The PDK used here is ASAP7 with modified .lib files: the timing, capacitance and power values were changed, while the .lef, .gds and wire RC files are unchanged. All results below are for the modified .lib, and differ from what the original PDK gives.

[src/rtl/load_writeback_unit.sv]
// load_writeback_unit: single-outstanding load master, memory read to register file writeback.
// Optional LOAD_ALIGN_CHECK_EN routes misaligned LH/LHU/LW requests to the format-error path.
module load_writeback_unit #(
  parameter int TIMEOUT_CYCLES = 16,
  parameter int CNT_W = 8
) (
  input  logic        clk,
  input  logic        rst,
  input  logic        req_valid,
  output logic        req_ready,
  input  logic [4:0]  req_rd,
  input  logic [2:0]  req_funct3,
  input  logic [31:0] req_addr,
  output logic        mem_re,
  output logic [31:0] mem_addr,
  input  logic        mem_rvalid,
  input  logic [31:0] mem_rdata,
  output logic [31:0] rf_data_in,
  output logic [4:0]  rf_Rd,
  output logic        rf_we,
  output logic        busy,
  output logic        timeout_err,
  output logic        fmt_err
);
  typedef enum logic [2:0] {IDLE, REQ, WAIT, WB, ERR} state_t;
  state_t           state_q;
  logic [CNT_W-1:0] cnt_q;
  logic [4:0]       rd_q;
  logic [2:0]       f3_q;
  logic [1:0]       ofs_q;
  logic             bad_req;
  logic [7:0]       byte_d;
  logic [15:0]      half_d;
  logic [31:0]      fmt_d;
  always_comb begin
    bad_req = (req_funct3 == 3'b011) || (req_funct3[2:1] == 2'b11);
`ifdef LOAD_ALIGN_CHECK_EN
    bad_req = bad_req || (req_funct3[1:0] == 2'b01 && req_addr[0])
                      || (req_funct3 == 3'b010 && req_addr[1:0] != 2'b00);
`endif
    byte_d = mem_rdata[{ofs_q, 3'b000} +: 8];
    half_d = mem_rdata[{ofs_q[1], 4'b0000} +: 16];
    // funct3[2] selects zero-extension, funct3[1:0] the access size
    fmt_d  = f3_q[1] ? mem_rdata
           : f3_q[0] ? {{16{half_d[15] & ~f3_q[2]}}, half_d}
           : {{24{byte_d[7] & ~f3_q[2]}}, byte_d};
  end
  always_ff @(posedge clk) begin
    if (rst) begin
      state_q     <= IDLE;
      cnt_q       <= '0;
      rd_q        <= '0;
      f3_q        <= '0;
      ofs_q       <= '0;
      req_ready   <= 1'b1;
      busy        <= 1'b0;
      mem_re      <= 1'b0;
      mem_addr    <= '0;
      rf_data_in  <= '0;
      rf_Rd       <= '0;
      rf_we       <= 1'b0;
      timeout_err <= 1'b0;
      fmt_err     <= 1'b0;
    end else begin
      mem_re      <= 1'b0;
      rf_we       <= 1'b0;
      timeout_err <= 1'b0;
      fmt_err     <= 1'b0;
      case (state_q)
        IDLE: if (req_valid) begin
          rd_q      <= req_rd;
          f3_q      <= req_funct3;
          ofs_q     <= req_addr[1:0];
          req_ready <= 1'b0;
          busy      <= 1'b1;
          if (bad_req) begin
            state_q <= ERR;
            fmt_err <= 1'b1;
          end else begin
            state_q  <= REQ;
            mem_re   <= 1'b1;
            mem_addr <= {req_addr[31:2], 2'b00};
          end
        end
        REQ: begin
          state_q <= WAIT;
          cnt_q   <= '0;
        end
        WAIT: if (mem_rvalid) begin
          state_q    <= WB;
          rf_we      <= rd_q != 5'd0;
          rf_Rd      <= rd_q;
          rf_data_in <= fmt_d;
        end else if (cnt_q == CNT_W'(TIMEOUT_CYCLES - 1)) begin
          state_q     <= IDLE;
          timeout_err <= 1'b1;
          req_ready   <= 1'b1;
          busy        <= 1'b0;
        end else begin
          cnt_q <= cnt_q + 1'b1;
        end
        default: begin
          state_q   <= IDLE;
          req_ready <= 1'b1;
          busy      <= 1'b0;
        end
      endcase
    end
  end
endmodule

[config.mk]
export PLATFORM = asap7
export DESIGN_NAME = load_writeback_unit
export DESIGN_NICKNAME = d
export VERILOG_FILES = /design/src/rtl/load_writeback_unit.sv
export SDC_FILE = /design/constraint.sdc
export NUM_CORES = 1
export LEC_CHECK = 0
export BUFFER_PORTS_ARGS = -buffer_cell BUFx2_ASAP7_75t_R
export CAP_MARGIN = 20
export CORE_MARGIN = 2
export CORE_UTILIZATION = 54
export CORNER = TC
export DETAILED_ROUTE_END_ITERATION = 6
export GPL_TIMING_DRIVEN = 0
export HOLD_SLACK_MARGIN = 10.0
export PLACE_DENSITY = 0.94
export SLEW_MARGIN = 15
export SYNTH_ARGS = -nofsm -noshare
export SYNTH_HDL_FRONTEND = slang
export SYNTH_SLANG_ARGS = --single-unit
export TC_NLDM_LIB_FILES = /design/modified/asap7sc7p5t_AO_RVT_TT_nldm_211120.lib /design/modified/asap7sc7p5t_INVBUF_RVT_TT_nldm_220122.lib /design/modified/asap7sc7p5t_OA_RVT_TT_nldm_211120.lib /design/modified/asap7sc7p5t_SIMPLE_RVT_TT_nldm_211120.lib /design/modified/asap7sc7p5t_SEQ_RVT_TT_nldm_220123.lib
[constraint.sdc]
# times in ps, capacitances in fF
create_clock -name clk -period 380 [get_ports clk]
set_input_delay 0 -clock clk [delete_from_list [all_inputs] [get_ports clk]]
set_output_delay 0 -clock clk [all_outputs]
set_load 1 [all_outputs]
[asap7_excerpts/config.mk]
# Excerpt of asap7/config.mk
# A value set with ?= is a default, which the design's own settings replace.
export DONT_USE_CELLS          = *x1p*_ASAP7* *xp*_ASAP7*
export DONT_USE_CELLS          += SDF* ICG*
export PLACE_DENSITY ?= 0.60
export MIN_ROUTING_LAYER       ?= M2
export MIN_CLK_ROUTING_LAYER   ?= M4
export MAX_ROUTING_LAYER       ?= M7
[asap7_excerpts/tech.lef]
# Excerpt of asap7/lef/asap7_tech_1x_201209.lef
LAYER M1
  TYPE ROUTING ;
  DIRECTION VERTICAL ;
  PITCH 0.036 ;
  WIDTH 0.018 ;
END M1
LAYER M2
  TYPE ROUTING ;
  DIRECTION HORIZONTAL ;
  WIDTH 0.018 ;
  PITCH 0.045 0.036 ;
END M2
LAYER M3
  TYPE ROUTING ;
  DIRECTION VERTICAL ;
  PITCH 0.036 ;
  WIDTH 0.018 ;
END M3
LAYER M4
  TYPE ROUTING ;
  DIRECTION HORIZONTAL ;
  PITCH 0.048 ;
  WIDTH 0.024 ;
END M4
LAYER M5
  TYPE ROUTING ;
  DIRECTION VERTICAL ;
  PITCH 0.048 ;
  WIDTH 0.024 ;
END M5
LAYER M6
  TYPE ROUTING ;
  DIRECTION HORIZONTAL ;
  PITCH 0.064 ;
  WIDTH 0.032 ;
END M6
LAYER M7
  TYPE ROUTING ;
  DIRECTION VERTICAL ;
  PITCH 0.064 ;
  WIDTH 0.032 ;
  TYPE ROUTING ;
  DIRECTION VERTICAL ;
END M7
# Excerpt of asap7/lef/asap7sc7p5t_28_R_1x_220121a.lef
SITE asap7sc7p5t
  CLASS CORE ;
  SIZE 0.054 BY 0.270 ;
END asap7sc7p5t
[asap7_excerpts/setRC.tcl]
# Excerpt of asap7/setRC.tcl
# Resistance in kohm and capacitance in fF, per um of wire. Final timing uses extracted values instead.
set_layer_rc -layer M2 -resistance 4.62311E-02 -capacitance 1.84542E-01
set_layer_rc -layer M3 -resistance 3.63251E-02 -capacitance 1.53955E-01
set_layer_rc -layer M4 -resistance 2.03083E-02 -capacitance 1.89434E-01
set_layer_rc -layer M5 -resistance 1.93005E-02 -capacitance 1.71593E-01
set_layer_rc -layer M6 -resistance 1.18619E-02 -capacitance 1.76146E-01
set_layer_rc -layer M7 -resistance 1.25311E-02 -capacitance 1.47030E-01
set_wire_rc -signal -resistance 3.23151E-02 -capacitance 1.73323E-01
set_wire_rc -clock -resistance 5.13971E-02 -capacitance 1.44549E-01
[asap7_excerpts/modified/cells.lib]
/* Modified .lib (not the original ASAP7 values) */
/* An excerpt, not the whole library; the values are the modified ones that the flow read. Cells:
   for some kinds of gate, the type with the most instances after synthesis of run 1. It also covers
   part of the worst setup path after synthesis of run 1. Some of that path's arcs have their delay
   table, with only the index points near the path's slews and loads. Further tables are examples,
   with their first few index points only. Units and nominal conditions, the same in each file, are
   given once. Other cells, attributes and tables are omitted. */
/* /design/modified/asap7sc7p5t_AO_RVT_TT_nldm_211120.lib (modified) */
library (asap7sc7p5t_AO_RVT_TT_nldm_211120) {
  delay_model : table_lookup;
  capacitive_load_unit (1,ff);
  leakage_power_unit : "1pW";
  time_unit : "1ps";
  voltage_unit : "1V";
  input_threshold_pct_fall : 50;
  input_threshold_pct_rise : 50;
  nom_voltage : 0.7;
  output_threshold_pct_fall : 50;
  output_threshold_pct_rise : 50;
  slew_lower_threshold_pct_fall : 10;
  slew_lower_threshold_pct_rise : 10;
  slew_upper_threshold_pct_fall : 90;
  slew_upper_threshold_pct_rise : 90;
  lu_table_template (delay_template_7x7_x1) {
    variable_1 : input_net_transition;
    variable_2 : total_output_net_capacitance;
  }
  cell (AO21x1_ASAP7_75t_R) {
    area : 0.08748;
    leakage_power () {
      value : 205.053;
    }
    pin (Y) {
      direction : output;
      function : "(A1 * A2) + (B)";
      max_capacitance : 46.08;
    }
    pin (A1) {
      direction : input;
      capacitance : 0.550465;
      rise_capacitance : 0.550465;
      fall_capacitance : 0.542004;
    }
    pin (A2) {
      direction : input;
      capacitance : 0.56432;
      rise_capacitance : 0.56432;
      fall_capacitance : 0.563914;
    }
    pin (B) {
      direction : input;
      capacitance : 0.56503;
      rise_capacitance : 0.558865;
      fall_capacitance : 0.56503;
    }
  }
  cell (AOI21x1_ASAP7_75t_R) {
    area : 0.11664;
    pin (Y) {
      direction : output;
      function : "(!A1 * !B) + (!A2 * !B)";
      max_capacitance : 23.04;
      timing () {
        related_pin : "A2";
        timing_sense : negative_unate;
        timing_type : combinational;
        cell_rise (delay_template_7x7_x1) {
          index_1 ("20, 40, 80");
          index_2 ("1.44, 2.88, 5.76, 11.52");
          values ( \
            "19.9169, 26.468, 39.4339, 65.2727", \
            "24.7731, 32.293, 45.6121, 71.4696", \
            "31.6869, 41.1178, 56.7975, 83.9928" \
          );
        }
      }
    }
    pin (A1) {
      direction : input;
      capacitance : 1.10139;
      rise_capacitance : 1.08784;
      fall_capacitance : 1.10139;
    }
    pin (A2) {
      direction : input;
      capacitance : 0.953656;
      rise_capacitance : 0.953656;
      fall_capacitance : 0.95284;
    }
    pin (B) {
      direction : input;
      capacitance : 1.12303;
      rise_capacitance : 1.12303;
      fall_capacitance : 1.12108;
    }
  }
}
/* /design/modified/asap7sc7p5t_INVBUF_RVT_TT_nldm_220122.lib (modified) */
library (asap7sc7p5t_INVBUF_RVT_TT_nldm_211120) {
  lu_table_template (delay_template_7x7_x1) {
    variable_1 : input_net_transition;
    variable_2 : total_output_net_capacitance;
  }
  power_lut_template (power_template_7x7_x1) {
    variable_1 : input_transition_time;
    variable_2 : total_output_net_capacitance;
  }
  cell (BUFx2_ASAP7_75t_R) {
    area : 0.0729;
    leakage_power () {
      value : 223.739;
    }
    pin (Y) {
      direction : output;
      function : "A";
      max_capacitance : 92.16;
      internal_power () {
        related_pin : "A";
        rise_power (power_template_7x7_x1) {
          index_1 ("5, 10, 20");
          index_2 ("1.44, 2.88, 5.76");
          values ( \
            "0.225931, 0.236735, 0.246492", \
            "0.221192, 0.2311, 0.242148", \
            "0.211329, 0.217654, 0.224748" \
          );
        }
      }
    }
    pin (A) {
      direction : input;
      capacitance : 0.443452;
      rise_capacitance : 0.443452;
      fall_capacitance : 0.443411;
    }
  }
  cell (BUFx3_ASAP7_75t_R) {
    area : 0.08748;
    pin (Y) {
      direction : output;
      function : "A";
      max_capacitance : 92.16;
      timing () {
        related_pin : "A";
        timing_sense : positive_unate;
        timing_type : combinational;
        cell_rise (delay_template_7x7_x1) {
          index_1 ("10, 20");
          index_2 ("1.44, 2.88");
          values ( \
            "23.2669, 26.5242", \
            "27.743, 30.968" \
          );
        }
      }
    }
    pin (A) {
      direction : input;
      capacitance : 0.52256;
      rise_capacitance : 0.52256;
      fall_capacitance : 0.52254;
    }
  }
  cell (INVx1_ASAP7_75t_R) {
    area : 0.04374;
    leakage_power () {
      value : 57.2979;
    }
    pin (Y) {
      direction : output;
      function : "!A";
      max_capacitance : 46.08;
      timing () {
        related_pin : "A";
        timing_sense : negative_unate;
        timing_type : combinational;
        cell_rise (delay_template_7x7_x1) {
          index_1 ("5, 10, 20");
          index_2 ("0.72, 1.44");
          values ( \
            "5.52572, 7.873", \
            "6.95949, 9.29272", \
            "9.27456, 12.2149" \
          );
        }
      }
    }
    pin (A) {
      direction : input;
      capacitance : 0.576533;
      rise_capacitance : 0.576533;
      fall_capacitance : 0.576272;
    }
  }
}
/* /design/modified/asap7sc7p5t_OA_RVT_TT_nldm_211120.lib (modified) */
library (asap7sc7p5t_OA_RVT_TT_nldm_211120) {
  lu_table_template (delay_template_7x7_x1) {
    variable_1 : input_net_transition;
    variable_2 : total_output_net_capacitance;
  }
  power_lut_template (power_template_7x7_x1) {
    variable_1 : input_transition_time;
    variable_2 : total_output_net_capacitance;
  }
  cell (OA211x2_ASAP7_75t_R) {
    area : 0.11664;
    leakage_power () {
      value : 205.98;
    }
    pin (Y) {
      direction : output;
      function : "(A1 * B * C) + (A2 * B * C)";
      max_capacitance : 92.16;
      internal_power () {
        related_pin : "C";
        when : "(!A1 * A2 * B)";
        rise_power (power_template_7x7_x1) {
          index_1 ("5, 10, 20");
          index_2 ("1.44, 2.88");
          values ( \
            "0.142312, 0.146986", \
            "0.140821, 0.145601", \
            "0.13976, 0.144173" \
          );
        }
      }
    }
    pin (A1) {
      direction : input;
      capacitance : 0.361188;
      rise_capacitance : 0.357511;
      fall_capacitance : 0.361188;
    }
    pin (A2) {
      direction : input;
      capacitance : 0.382512;
      rise_capacitance : 0.382322;
      fall_capacitance : 0.382512;
    }
    pin (B) {
      direction : input;
      capacitance : 0.291421;
      rise_capacitance : 0.291421;
      fall_capacitance : 0.286786;
    }
    pin (C) {
      direction : input;
      capacitance : 0.299296;
      rise_capacitance : 0.299296;
      fall_capacitance : 0.292933;
    }
  }
  cell (OA21x2_ASAP7_75t_R) {
    area : 0.10206;
    pin (Y) {
      direction : output;
      function : "(A1 * B) + (A2 * B)";
      max_capacitance : 92.16;
      timing () {
        related_pin : "A1";
        timing_sense : positive_unate;
        timing_type : combinational;
        cell_rise (delay_template_7x7_x1) {
          index_1 ("5, 10, 20, 40, 80, 160");
          index_2 ("1.44, 2.88, 5.76");
          values ( \
            "26.0833, 30.6437, 38.5592", \
            "27.964, 32.5214, 40.427", \
            "32.0575, 36.5457, 44.4652", \
            "38.9617, 43.5469, 51.4451", \
            "48.4738, 53.1824, 61.1628", \
            "61.3956, 66.3476, 74.4768" \
          );
        }
      }
    }
    pin (A1) {
      direction : input;
      capacitance : 0.410466;
      rise_capacitance : 0.404887;
      fall_capacitance : 0.410466;
    }
    pin (A2) {
      direction : input;
      capacitance : 0.432819;
      rise_capacitance : 0.432104;
      fall_capacitance : 0.432819;
    }
    pin (B) {
      direction : input;
      capacitance : 0.423764;
      rise_capacitance : 0.423764;
      fall_capacitance : 0.418182;
    }
  }
}
/* /design/modified/asap7sc7p5t_SIMPLE_RVT_TT_nldm_211120.lib (modified) */
library (asap7sc7p5t_SIMPLE_RVT_TT_nldm_211120) {
  lu_table_template (delay_template_7x7_x1) {
    variable_1 : input_net_transition;
    variable_2 : total_output_net_capacitance;
  }
  cell (AND2x2_ASAP7_75t_R) {
    area : 0.08748;
    leakage_power () {
      value : 167.76;
    }
    pin (Y) {
      direction : output;
      function : "(A * B)";
      max_capacitance : 92.16;
      timing () {
        related_pin : "A";
        timing_sense : positive_unate;
        timing_type : combinational;
        cell_rise (delay_template_7x7_x1) {
          index_1 ("5, 10");
          index_2 ("1.44, 2.88, 5.76");
          values ( \
            "20.2102, 23.937, 30.4119", \
            "21.47, 25.1856, 31.6854" \
          );
        }
      }
    }
    pin (A) {
      direction : input;
      capacitance : 0.323828;
      rise_capacitance : 0.323828;
      fall_capacitance : 0.314969;
    }
    pin (B) {
      direction : input;
      capacitance : 0.352636;
      rise_capacitance : 0.352437;
      fall_capacitance : 0.352636;
    }
  }
  cell (NAND2x1_ASAP7_75t_R) {
    area : 0.08748;
    leakage_power () {
      value : 113.132;
    }
    pin (Y) {
      direction : output;
      function : "(!A) + (!B)";
      max_capacitance : 46.08;
      timing () {
        related_pin : "A";
        timing_sense : negative_unate;
        timing_type : combinational;
        cell_rise (delay_template_7x7_x1) {
          index_1 ("5, 10");
          index_2 ("0.72, 1.44");
          values ( \
            "15.3581, 19.7451", \
            "17.8969, 22.4279" \
          );
        }
      }
    }
    pin (A) {
      direction : input;
      capacitance : 0.930772;
      rise_capacitance : 0.930772;
      fall_capacitance : 0.896733;
    }
    pin (B) {
      direction : input;
      capacitance : 0.930911;
      rise_capacitance : 0.929512;
      fall_capacitance : 0.930911;
    }
  }
  cell (NOR2x1_ASAP7_75t_R) {
    area : 0.08748;
    leakage_power () {
      value : 108.323;
    }
    pin (Y) {
      direction : output;
      function : "(!A * !B)";
      max_capacitance : 46.08;
      timing () {
        related_pin : "A";
        timing_sense : negative_unate;
        timing_type : combinational;
        cell_rise (delay_template_7x7_x1) {
          index_1 ("5, 10, 20");
          index_2 ("0.72, 1.44, 2.88");
          values ( \
            "9.68598, 12.614, 18.3823", \
            "11.2552, 14.2064, 20.0046", \
            "13.7466, 17.0305, 22.8599" \
          );
        }
      }
    }
    pin (A) {
      direction : input;
      capacitance : 0.881197;
      rise_capacitance : 0.848094;
      fall_capacitance : 0.881197;
    }
    pin (B) {
      direction : input;
      capacitance : 0.895118;
      rise_capacitance : 0.895118;
      fall_capacitance : 0.892945;
    }
  }
  cell (OR3x1_ASAP7_75t_R) {
    area : 0.08748;
    leakage_power () {
      value : 175.84;
    }
    pin (Y) {
      direction : output;
      function : "(A) + (B) + (C)";
      max_capacitance : 46.08;
    }
    pin (A) {
      direction : input;
      capacitance : 0.496868;
      rise_capacitance : 0.496868;
      fall_capacitance : 0.495106;
    }
    pin (B) {
      direction : input;
      capacitance : 0.464572;
      rise_capacitance : 0.455064;
      fall_capacitance : 0.464572;
    }
    pin (C) {
      direction : input;
      capacitance : 0.464812;
      rise_capacitance : 0.454417;
      fall_capacitance : 0.464812;
    }
  }
  cell (OR4x1_ASAP7_75t_R) {
    area : 0.10206;
    pin (Y) {
      direction : output;
      function : "(A) + (B) + (C) + (D)";
      max_capacitance : 46.08;
      timing () {
        related_pin : "A";
        timing_sense : positive_unate;
        timing_type : combinational;
        cell_fall (delay_template_7x7_x1) {
          index_1 ("10, 20, 40, 80");
          index_2 ("1.44, 2.88, 5.76");
          values ( \
            "43.9369, 51.8696, 65.1103", \
            "46.744, 54.6452, 67.9004", \
            "53.5884, 61.4279, 74.6935", \
            "64.2054, 72.572, 86.2322" \
          );
        }
      }
    }
    pin (A) {
      direction : input;
      capacitance : 0.500787;
      rise_capacitance : 0.500787;
      fall_capacitance : 0.497698;
    }
    pin (B) {
      direction : input;
      capacitance : 0.463558;
      rise_capacitance : 0.454502;
      fall_capacitance : 0.463558;
    }
    pin (C) {
      direction : input;
      capacitance : 0.460133;
      rise_capacitance : 0.451104;
      fall_capacitance : 0.460133;
    }
    pin (D) {
      direction : input;
      capacitance : 0.476475;
      rise_capacitance : 0.466025;
      fall_capacitance : 0.476475;
    }
  }
  cell (TIELOx1_ASAP7_75t_R) {
    area : 0.04374;
    leakage_power () {
      value : 2.05293;
    }
    pin (L) {
      direction : output;
      function : "0";
    }
  }
}
/* /design/modified/asap7sc7p5t_SEQ_RVT_TT_nldm_220123.lib (modified) */
library (asap7sc7p5t_SEQ_RVT_TT_nldm_220123) {
  lu_table_template (delay_template_7x7) {
    variable_1 : input_net_transition;
    variable_2 : total_output_net_capacitance;
  }
  power_lut_template (passive_power_template_7x1) {
    variable_1 : input_transition_time;
  }
  cell (DFFHQNx1_ASAP7_75t_R) {
    area : 0.2916;
    leakage_power () {
      value : 342.308;
    }
    pin (QN) {
      direction : output;
      function : "IQN";
      max_capacitance : 46.08;
      timing () {
        related_pin : "CLK";
        timing_sense : non_unate;
        timing_type : rising_edge;
        cell_fall (delay_template_7x7) {
          index_1 ("5, 10");
          index_2 ("2.88, 5.76");
          values ( \
            "54.8188, 66.3752", \
            "56.4353, 67.9921" \
          );
        }
      }
    }
    pin (CLK) {
      direction : input;
      capacitance : 0.327568;
      rise_capacitance : 0.327382;
      fall_capacitance : 0.327568;
      internal_power () {
        when : "(!D * !QN)";
        fall_power (passive_power_template_7x1) {
          index_1 ("5, 10");
          values ( \
            "0.516453, 0.513365" \
          );
        }
      }
    }
    pin (D) {
      direction : input;
      capacitance : 0.385587;
      rise_capacitance : 0.385587;
      fall_capacitance : 0.383437;
    }
    ff (IQN,IQNN) {
      clocked_on : "CLK";
      next_state : "!D";
    }
  }
}
# results with the modified .lib
# Use of the excerpt's cells after synthesis of run 1
# synth_cell_usage
cell,n,total_area_um2
BUFx2,105,7.654
INVx1,102,4.461
DFFHQNx1,94,27.410
OA211x2,67,7.815
NAND2x1,53,4.636
AO21x1,50,4.374
OA21x2,43,4.389
AOI21x1,19,2.216
AND2x2,13,1.137
NOR2x1,11,0.962
OR3x1,7,0.612
BUFx3,6,0.525
OR4x1,1,0.102
TIELOx1,1,0.044
other types (13),36,4.476
all cells,608,70.815

# Worst setup path after synthesis of run 1, arc by arc
# Ideal clock, no wire load.
# synth_path_start
path_type,flip-flop to flip-flop
launch_clk_at_ps,0.0
# synth_arcs
cell,pins,edges,input_transition_ps,fanout,output_load_fF,cell_delay_ps,out_arrival_ps
DFFHQNx1,CLK -> QN,rise -> fall,0.0,6,3.49,55.6,55.6
OR4x1,A -> Y,fall -> fall,36.1,4,1.85,54.5,110.1
OR4x2,C -> Y,fall -> fall,26.6,5,4.23,68.7,178.9
AOI21x1,A2 -> Y,fall -> rise,32.8,9,4.59,38.0,216.9
OA21x2,A1 -> Y,rise -> rise,55.9,1,0.40,39.4,256.3
OA21x2,A1 -> Y,rise -> rise,11.4,1,0.52,25.6,281.9
BUFx3,A -> Y,rise -> rise,10.6,1,0.39,21.2,303.1
# synth_path_end
arrival_time_ps,303.1
t_required_ps,364.5
setup_slack_ps,61.5

# results with the modified .lib
==> results.sh, run 1 <==
export IMPL_outcome="finished, final reports clean"
export IMPL_cp_end_kind="register"
export IMPL_p_int_mw=0.556
export IMPL_gr_usage_all_layers=0.0984
export IMPL_finalClockSkew_ps=4.90
export IMPL_hold_violations=0
export IMPL_clkTransAtPathRegs_ps=30
export IMPL_path_buf_inv=3
export IMPL_clockBufferDepth=2
export IMPL_die_y_um=15.5
export IMPL_grt_max_degree=15
export IMPL_drc=0
export IMPL_hold_class="in -> reg"
export IMPL_swShare=0.255
export IMPL_layout_common_cells="384 x BUFx2, 102 x INVx1, 94 x DFFHQNx1"
export IMPL_postSynthCellCount=608
export IMPL_yosys_top_cells_area="DFFHQNx1 39%, OA211x2 11%, BUFx2 11%"
export IMPL_crit_path_cell_trace="NAND2x1 -> OR3x1 -> BUFx2 -> BUFx2 -> AO221x1 -> BUFx2 -> AOI21x1"
export IMPL_relSlewSlack=0.634
export IMPL_netlist_area_um2=70.8
export IMPL_cp_arrival_ps=419
export IMPL_crit_fanout=10
export IMPL_layout_commonest_cell="BUFx2"
export IMPL_rows=41
export IMPL_synthDistinctLibCells=27
export IMPL_irDropWorstVdd_v=0.00358
export IMPL_cts_root_buf="BUFx4"
export IMPL_cts_setup_buffers=0
export IMPL_firstDrtPassIters=4
export IMPL_fin_crit_ps=345
export IMPL_p_switching_mw=0.190
export IMPL_io_buffers=146
export IMPL_r2r_cells=7
export IMPL_yosys_warnings=1
export IMPL_synth_avg_cell_area_um2=0.116
export IMPL_grt_overflow=0
export IMPL_tns_ps=0
export IMPL_rsz0062_at_grt="no"
export IMPL_post_route_period_util=0.908
export IMPL_seqPwrFrac=0.421
export IMPL_drt_iter0_drc=157
export IMPL_final_net_count=975
export IMPL_crit_cells=7
export IMPL_pin_count=151
export IMPL_worst_path_largest_cell_delay_ps=67
export IMPL_area_growth_pct=34.7
export IMPL_multi_input_area_um2=30.0
export IMPL_dp_hpwl_um=1410
export IMPL_maxSlewViolCount=0
export IMPL_powerDensity_nw_per_um2=7820
export IMPL_drt_wirelength_per_cell_um=2.02
export IMPL_synth_top_area_cell="DFFHQNx1"
export IMPL_fin_area_um2=95.4
export IMPL_placed_area_um2=83.9
export IMPL_drtAntennaViolNets=0
export IMPL_crit_type="reg -> reg"
export IMPL_initial_utilization=0.561
export IMPL_holdPathStages=5
export IMPL_cts_tree="done"
export IMPL_finalSetupViolations=0
export IMPL_yosysTopAreaCellShare=0.387
export IMPL_cp_data_required_time_ps=454
export IMPL_grt_pass1_vias=6128
export IMPL_power_frac_comb=0.329
export IMPL_maxCapViolations=0
export IMPL_ctsHtreeMaxLevel=3
export IMPL_p_clk_frac=0.250
export IMPL_ys_seq_area_frac=0.387
export IMPL_coreArea_um2=126
export IMPL_reg2reg_slack_ps=35
export IMPL_routed_via_density=6.63
export IMPL_design_die_area_um2=239
export IMPL_worst_pin_slew_ps=117
export IMPL_cp_start_kind="register"
export IMPL_fmax_mhz=2900
export IMPL_drive_above_1_share=0.595
export IMPL_gp_congestion=0.606
export IMPL_tritoncts_num_buffers=9
export IMPL_worstSkewPairLatency_ps=88
export IMPL_cp_slowest_cell="DFFHQNx1"
export IMPL_finalPower_mw=0.746
export IMPL_clock_sinks=94
export IMPL_n_antenna_cell=0
export IMPL_cp_top_family="buffers and inverters"
export IMPL_routed_wl_um=1990
export IMPL_nFillCells=549
export IMPL_p_leak_nw=141
export IMPL_fp_dieW_um=15.5
export IMPL_cp_common_cell="BUFx2"
export IMPL_ys_seq_elements=94
export IMPL_final_seq_area_um2=27.4
export IMPL_vias=6524
export IMPL_grt_pass1_wl_um=3060
-- worst register-to-register path, stage by stage (launching register included) --
cell      delay (ps)
DFFHQNx1          67
NAND2x1           23
OR3x1             42
BUFx2             47
BUFx2             63
AO221x1           48
BUFx2             30
AOI21x1           12
-- power groups by stage --
stage / combinational [mW] / sequential (mW) / clock (mW)
after floorplan: 0.153 / 0.323 / 0
after global placement: 0.211 / 0.325 / 0
after detailed placement: 0.214 / 0.325 / 0
after CTS: 0.242 / 0.314 / 0.187
after global routing: 0.257 / 0.316 / 0.196
final: 0.246 / 0.314 / 0.187
-- sequential cells by signal (all words and copies together) (netlist names), 2 cells and up --
register / flops
cnt_q: 8
f3_q: 3
mem_addr: 30
ofs_q: 2
rd_q: 5
rf_Rd: 5
rf_data_in: 32
state_q: 3
-- per-layer routing --
layer / part of all wire / vias up / global-route usage / wire length, um
M1: - / 2498 / - / -
M6: 0 / 0 / 0 / 0
M2: 0.32 / 3289 / 0.199 / 642
M4: 0.13 / 131 / 0.0312 / 251
M5: 0.067 / 2 / 0.0450 / 134
M7: 0 / - / 0 / 0
M3: 0.48 / 604 / 0.204 / 961
-- final cells by class --
type	instances	share of cell area
inverter	102	0.0468
tap	82	0.0251
tie	2	0.000917
buffer	116	0.0934
timing repair buffer	279	0.213
clock buffer	12	0.0179
sequential	94	0.287
multi-input combinational	295	0.314
clock inverter	2	0.00122
-- path summary, 6_finish.rpt --
kind / startpoint / endpoint
hold / removal: mem_rdata[18] / rf_data_in[18]$_SDFFE_PP0P_
setup / recovery: state_q[2]$_SDFFE_PP0P_ / rf_data_in[4]$_SDFFE_PP0P_
setup reg to reg: state_q[2]$_SDFFE_PP0P_ / rf_data_in[4]$_SDFFE_PP0P_
hold reg to reg: rf_data_in[1]$_SDFFE_PP0P_ / rf_data_in[1]$_SDFFE_PP0P_
-- timing repair --
item / 4_1_cts / 5_1_grt
endpoints found under the setup margin: 0 / 0
resized for setup: 0 / 0
hold endpoints to repair: 77 / 1
hold buffers: 132 / 1
-- synthesized netlist by cell type --
master / n
TIELOx1: 1
AOI21x1: 19
AND5x1: 1
OR2x4: 1
AND4x2: 1
OA211x2: 67
AO221x1: 6
AND4x1: 4
OA21x2: 43
AND2x2: 13
OR4x1: 1
AOI211x1: 2
AO22x1: 1
OR4x2: 2
NOR2x1: 11
DFFHQNx1: 94
BUFx2: 105
AND3x1: 5
OR5x1: 2
NAND2x1: 53
OAI21x1: 5
NAND2x2: 1
AO21x1: 50
INVx1: 102
BUFx6f: 5
OR3x1: 7
BUFx3: 6
-- per-stage QoR --
step / instances / setup slack (ps) / hold slack, ps / utilization
after floorplan: 609 / 61.5 / 13.1 / -
after global placement: 837 / 47.0 / 43.2 / 0.665
after detailed placement: 837 / 42.8 / 42.2 / 0.665
after CTS: 983 / 38.7 / 10.4 / 0.756
after global routing: 984 / 23.5 / 10.4 / 0.756
final: 984 / 35.0 / 15.8 / 0.756
-- logic make-up after synthesis --
kind of cell	share of synthesized area
AOI/OAI and AO/OA	0.293
DFF	0.387
and+or+nand+nor	0.131
buffers and inverters	0.189
other	0.000618
Note: power is estimated with default switching activity, not from simulation.
==> run 2: changes to the inputs <==
--- a/config.mk
+++ b/config.mk
@@ -7,8 +7,10 @@
 export LEC_CHECK = 0
 export BUFFER_PORTS_ARGS = -buffer_cell BUFx2_ASAP7_75t_R
 export CAP_MARGIN = 20
+export CELL_PAD_IN_SITES_DETAIL_PLACEMENT = 1
+export CELL_PAD_IN_SITES_GLOBAL_PLACEMENT = 1
 export CORE_MARGIN = 2
-export CORE_UTILIZATION = 54
+export CORE_UTILIZATION = 41
 export CORNER = TC
 export DETAILED_ROUTE_END_ITERATION = 6
 export GPL_TIMING_DRIVEN = 0
# results with the modified .lib
==> run 2 against run 1 <==
Net effect:
- first-iteration DRC count fell by 45%
- power rose by 2.0%
- utilization fell by 19 points
- clock power rose by 5%
- via count fell by 0.31%
- global-route usage fell by 0.48 points
- final cell count rose by 1.7%
- die area rose by 23%
- largest power group unchanged
==> results.sh, run 2 (same netlist as run 1, synthesis figures left out) <==
export IMPL_outcome="finished, final reports clean"
export IMPL_p_clk_frac=0.257
export IMPL_fin_crit_ps=365
export IMPL_worstSkewPairLatency_ps=87
export IMPL_crit_fanout=10
export IMPL_post_route_period_util=0.961
export IMPL_hold_violations=0
export IMPL_drc=0
export IMPL_fin_area_um2=96.0
export IMPL_drt_iter0_drc=86
export IMPL_rows=48
export IMPL_p_switching_mw=0.203
export IMPL_whs_ps=16.5
export IMPL_n_antenna_cell=0
export IMPL_seqPwrFrac=0.414
export IMPL_finalClockSkew_ps=5.00
export IMPL_routed_via_density=6.50
export IMPL_layout_common_cells="386 x BUFx2, 102 x INVx1, 94 x DFFHQNx1"
export IMPL_gr_usage_all_layers=0.0936
export IMPL_drt_wirelength_per_cell_um=2.33
export IMPL_worst_pin_slew_ps=127
export IMPL_maxCapViolations=0
export IMPL_grt_pass1_vias=6320
export IMPL_area_growth_pct=35.6
export IMPL_die_y_um=17.1
export IMPL_cp_end_kind="register"
export IMPL_dp_hpwl_um=1500
export IMPL_p_int_mw=0.558
export IMPL_post_place_ws_ps=34.8
export IMPL_fmax_mhz=2740
export IMPL_layout_commonest_cell="BUFx2"
export IMPL_pin_count=151
export IMPL_dr_wl_m4_um=212
export IMPL_cp_start_kind="register"
export IMPL_coreArea_um2=169
export IMPL_relSlewSlack=0.605
export IMPL_wl_m3_um=1170
export IMPL_clockBufferDepth=2
export IMPL_io_buffers=146
export IMPL_top_regs="rf_data_in x32, mem_addr x30, cnt_q x8"
export IMPL_vias=6504
export IMPL_design_die_area_um2=294
export IMPL_cts_setup_buffers=0
export IMPL_grt_max_degree=16
export IMPL_grt_overflow=0
export IMPL_rsz0062_at_grt="no"
export IMPL_ctsHtreeMaxLevel=3
export IMPL_dp_cells=851
export IMPL_final_net_count=976
export IMPL_cp_arrival_ps=445
export IMPL_firstDrtPassIters=4
export IMPL_placed_area_um2=84.3
export IMPL_tns_ps=0
export IMPL_clock_sinks=94
export IMPL_fin_cells=1001
export IMPL_cp_data_required_time_ps=460
export IMPL_largest_register_ffs=32
export IMPL_swShare=0.266
export IMPL_hold_class="in -> reg"
export IMPL_maxSlewViolCount=0
export IMPL_p_leak_nw=141
export IMPL_drive_above_1_share=0.597
export IMPL_nFillCells=1343
export IMPL_clkTransAtPathRegs_ps=31
export IMPL_regMostFlops="rf_data_in"
export IMPL_irDropWorstVdd_v=0.00275
export IMPL_tritoncts_num_buffers=9
export IMPL_finalSetupViolations=0
export IMPL_power_frac_comb=0.329
export IMPL_routed_wl_um=2330
export IMPL_grt_pass1_wl_um=3490
export IMPL_cts_root_buf="BUFx4"
export IMPL_powerDensity_nw_per_um2=7930
export IMPL_crit_type="reg -> reg"
export IMPL_drtAntennaViolNets=0
export IMPL_gp_congestion=0.580
export IMPL_cts_tree="done"
export IMPL_initial_utilization=0.418
export IMPL_m2Wirelength_um=805
export IMPL_fp_dieW_um=17.1
export IMPL_finalWorstSetupSlack_ps=15.0
==> run 2: changes by cell type in the layout (fill, tap and decap cells not counted) <==
cell / previous run / this run
INVx2: 2 / 1
BUFx2: 384 / 386
BUFx6f: 5 / 6
BUFx8: 2 / 1
INVx3: 0 / 2
==> run 2: worst paths after layout <==
path	startpoint	endpoint	slack, ps	depth (start not counted)
setup / recovery	ofs_q[1]$_SDFFE_PP0P_	rf_data_in[5]$_SDFFE_PP0P_	15	8
hold / removal	mem_rdata[20]	rf_data_in[20]$_SDFFE_PP0P_	17	5
setup reg to reg	ofs_q[1]$_SDFFE_PP0P_	rf_data_in[5]$_SDFFE_PP0P_	15	8
hold reg to reg	rf_data_in[1]$_SDFFE_PP0P_	rf_data_in[1]$_SDFFE_PP0P_	58	1
==> run 2: final cells by class <==
class,instances,area [um^2],area share
tie cells,2,0.0875,0.000911
repair buffers,280,20.4,0.213
inverters,102,4.46,0.0465
multi-input cells,295,30.0,0.312
clock buffers,13,1.75,0.0182
clock inverters,3,0.204,0.00213
well taps,96,2.80,0.0292
plain buffers,116,8.91,0.0928
flip-flops and latches,94,27.4,0.285
==> run 2: repair_timing <==
item	in CTS	in global routing
gates resized for setup	0	0
hold buffers	133	1
endpoints found under the hold margin	79	1
==> run 2: stage by stage <==
| step | power [mW] | util |
|---|---|---|
| 5_1_grt | 0.783 | 0.567 |
| 3_5_place_dp | 0.542 | 0.498 |
| 6_report | 0.761 | 0.567 |
| 4_1_cts | 0.755 | 0.567 |
| 2_1_floorplan | 0.476 | - |
| 3_3_place_gp | 0.540 | 0.498 |
==> run 2: metal layers <==
| metal | global-route usage | up-vias | part of all wire |
|---|---|---|---|
| M1 | - | 2502 | - |
| M2 | 0.180 | 3464 | 0.35 |
| M3 | 0.201 | 418 | 0.50 |
| M4 | 0.0312 | 120 | 0.091 |
| M5 | 0.0402 | 0 | 0.059 |
| M6 | 0 | 0 | 0 |
| M7 | 0 | - | 0 |
==> run 2: worst max-delay path, cell delays in order (launching register included) <==
cell and delay, ps:
DFFHQNx1 72, INVx1 31, BUFx2 65, AOI21x1 33, AO21x1 34, OA211x2 39
BUFx2 29, AOI211x1 17, BUFx2 34
==> run 2: power groups by stage <==
stage | combinational (mW) | sequential (mW) | clock, mW
global route | 0.261 | 0.316 | 0.206
finish | 0.250 | 0.315 | 0.196
floorplan | 0.153 | 0.323 | 0
CTS | 0.245 | 0.314 | 0.197
detailed placement | 0.216 | 0.325 | 0
global placement | 0.215 | 0.325 | 0
==> run 3: changes to the inputs <==
--- a/config.mk
+++ b/config.mk
@@ -10,12 +10,12 @@
 export CELL_PAD_IN_SITES_DETAIL_PLACEMENT = 1
 export CELL_PAD_IN_SITES_GLOBAL_PLACEMENT = 1
 export CORE_MARGIN = 2
-export CORE_UTILIZATION = 41
+export CORE_UTILIZATION = 35
 export CORNER = TC
 export DETAILED_ROUTE_END_ITERATION = 6
 export GPL_TIMING_DRIVEN = 0
 export HOLD_SLACK_MARGIN = 10.0
-export PLACE_DENSITY = 0.94
+export PLACE_DENSITY = 0.84
 export SLEW_MARGIN = 15
 export SYNTH_ARGS = -nofsm -noshare
 export SYNTH_HDL_FRONTEND = slang
# results with the modified .lib
==> run 3 against run 2 <==
Net effect:
- combinational power about the same
- routed wire length shrank 7.3%
- final cell count up 0.50%
- critical path depth is 2 lower
- clock power barely moved
- die area increased by 13%
- via count fell by 3.7%
- design area about the same
- sequential power about the same
- register-to-register slack improved by 7 ps
==> results.sh, run 3 (same netlist as run 1, synthesis figures left out) <==
export IMPL_routed_via_density=6.23
export IMPL_io_buffers=146
export IMPL_largest_register_ffs=32
export IMPL_drt_iter0_drc=140
export IMPL_crit_fanout=10
export IMPL_regMostFlops="rf_data_in"
export IMPL_maxSlewViolCount=0
export IMPL_relSlewSlack=0.588
export IMPL_pin_count=151
export IMPL_gp_congestion=0.582
export IMPL_tns_ps=0
export IMPL_crit_type="reg -> reg"
export IMPL_finalClockSkew_ps=5.09
export IMPL_cts_tree="done"
export IMPL_cp_data_required_time_ps=457
export IMPL_design_die_area_um2=332
export IMPL_tritoncts_num_buffers=9
export IMPL_nFillCells=1483
export IMPL_clock_sinks=94
export IMPL_holdPathStages=6
export IMPL_p_leak_nw=141
export IMPL_dp_cells=859
export IMPL_hold_start="mem_rvalid"
export IMPL_p_clk_frac=0.258
export IMPL_reg2reg_slack_ps=22
export IMPL_cts_resized=0
export IMPL_final_net_count=974
export IMPL_clkTransAtPathRegs_ps=31
export IMPL_cts_root_buf="BUFx4"
export IMPL_firstDrtPassIters=4
export IMPL_grt_overflow=0
export IMPL_drive_above_1_share=0.595
export IMPL_worstSkewPairLatency_ps=87
export IMPL_seqPwrFrac=0.416
export IMPL_r2r_end="f3_q[1]$_SDFFE_PP0P_"
export IMPL_r2r_cells=6
export IMPL_layout_common_cells="383 x BUFx2, 102 x INVx1, 94 x DFFHQNx1"
export IMPL_n_antenna_cell=0
export IMPL_cp_arrival_ps=435
export IMPL_powerDensity_nw_per_um2=7860
export IMPL_irDropWorstVdd_v=0.00216
export IMPL_gr_usage_all_layers=0.0781
export IMPL_coreArea_um2=199
export IMPL_maxCapViolations=0
export IMPL_dp_hpwl_um=1530
export IMPL_grt_pass1_wl_um=3230
export IMPL_cp_start_kind="register"
export IMPL_top_regs="rf_data_in x32, mem_addr x30, cnt_q x8"
export IMPL_rows=52
export IMPL_cp_end_kind="register"
export IMPL_area_growth_pct=35.7
export IMPL_finalSetupViolations=0
export IMPL_initial_utilization=0.357
export IMPL_swShare=0.262
export IMPL_fin_crit_ps=358
export IMPL_drc=0
export IMPL_min_to="state_q[1]$_SDFFE_PP0P_"
export IMPL_hold_class="in -> reg"
export IMPL_drtAntennaViolNets=0
export IMPL_drt_wirelength_per_cell_um=2.15
export IMPL_clockBufferDepth=2
export IMPL_rsz0062_at_grt="no"
export IMPL_grt_max_degree=16
export IMPL_layout_commonest_cell="BUFx2"
export IMPL_p_int_mw=0.557
export IMPL_outcome="finished, final reports clean"
export IMPL_hold_violations=0
export IMPL_worst_pin_slew_ps=132
export IMPL_fmax_mhz=2790
export IMPL_p_switching_mw=0.198
export IMPL_fp_dieW_um=18.2
export IMPL_placed_area_um2=84.5
export IMPL_ctsHtreeMaxLevel=3
export IMPL_die_y_um=18.2
export IMPL_routed_wl_um=2160
export IMPL_reg2reg_from="state_q[0]$_SDFFE_PP0P_"
export IMPL_fin_cells=1006
export IMPL_post_route_period_util=0.942
export IMPL_fin_area_um2=96.1
export IMPL_vias=6264
export IMPL_power_frac_comb=0.327
export IMPL_grt_pass1_vias=6055
## run 3: power groups by stage
stage,clock network (mW),registers (mW),logic [mW]
after floorplan,0,0.323,0.153
after global placement,0,0.325,0.216
after detailed placement,0,0.325,0.217
after CTS,0.197,0.314,0.245
after global routing,0.206,0.315,0.259
final,0.194,0.314,0.247
## run 3: final cells by class
class | instances | area, um^2 | area share
buffer | 116 | 8.91 | 0.0927
inverter | 102 | 4.46 | 0.0464
clock inverter | 3 | 0.219 | 0.00228
tap | 104 | 3.03 | 0.0316
sequential | 94 | 27.4 | 0.285
multi-input combinational | 295 | 30.0 | 0.312
clock buffer | 12 | 1.71 | 0.0178
tie | 2 | 0.0875 | 0.000910
timing repair buffer | 278 | 20.3 | 0.211
## run 3: worst max-delay path by stage
stage	startpoint	end	slack, ps	depth (start not counted)
after detailed placement	state_q[0]$_SDFFE_PP0P_	rd_q[3]$_SDFFE_PP0P_	34	6
after global placement	state_q[0]$_SDFFE_PP0P_	f3_q[1]$_SDFFE_PP0P_	32	6
after floorplan	cnt_q[0]$_SDFFE_PP0P_	cnt_q[4]$_SDFFE_PP0P_	61	6
after CTS	state_q[0]$_SDFFE_PP0P_	f3_q[1]$_SDFFE_PP0P_	29	6
after global routing	state_q[0]$_SDFFE_PP0P_	ofs_q[1]$_SDFFE_PP0P_	17	6
final	state_q[0]$_SDFFE_PP0P_	f3_q[1]$_SDFFE_PP0P_	22	6
## run 3: what timing repair did
item                                    in CTS  in global routing
hold buffers                               132                  0
endpoints found under the setup margin       0                  0
setup buffers                                0                  0
hold endpoints to repair                    81                  0
## run 3: metrics by stage
| step | power [mW] | hold WS (ps) | utilization | worst slack, ps |
|---|---|---|---|---|
| after floorplan | 0.476 | 13.1 | - | 61.5 |
| final | 0.755 | 15.6 | 0.484 | 22.0 |
| after global routing | 0.780 | 11.3 | 0.484 | 17.5 |
| after detailed placement | 0.542 | 45.6 | 0.426 | 33.6 |
| after CTS | 0.756 | 11.5 | 0.484 | 28.9 |
| after global placement | 0.541 | 45.1 | 0.426 | 31.8 |
## run 3: metal layers
layer	vias up	wire length, um	track usage
M7	-	0	0
M6	0	1	0
M5	2	129	0.0316
M4	88	223	0.0253
M3	369	981	0.155
M2	3308	822	0.169
M1	2497	-	-
## run 3: critical path, stage by stage (launching register included)
cell and delay [ps]:
DFFHQNx1 67, AND3x1 26, BUFx3 34, NAND2x1 74, BUFx2 73, OA211x2 44
BUFx2 24
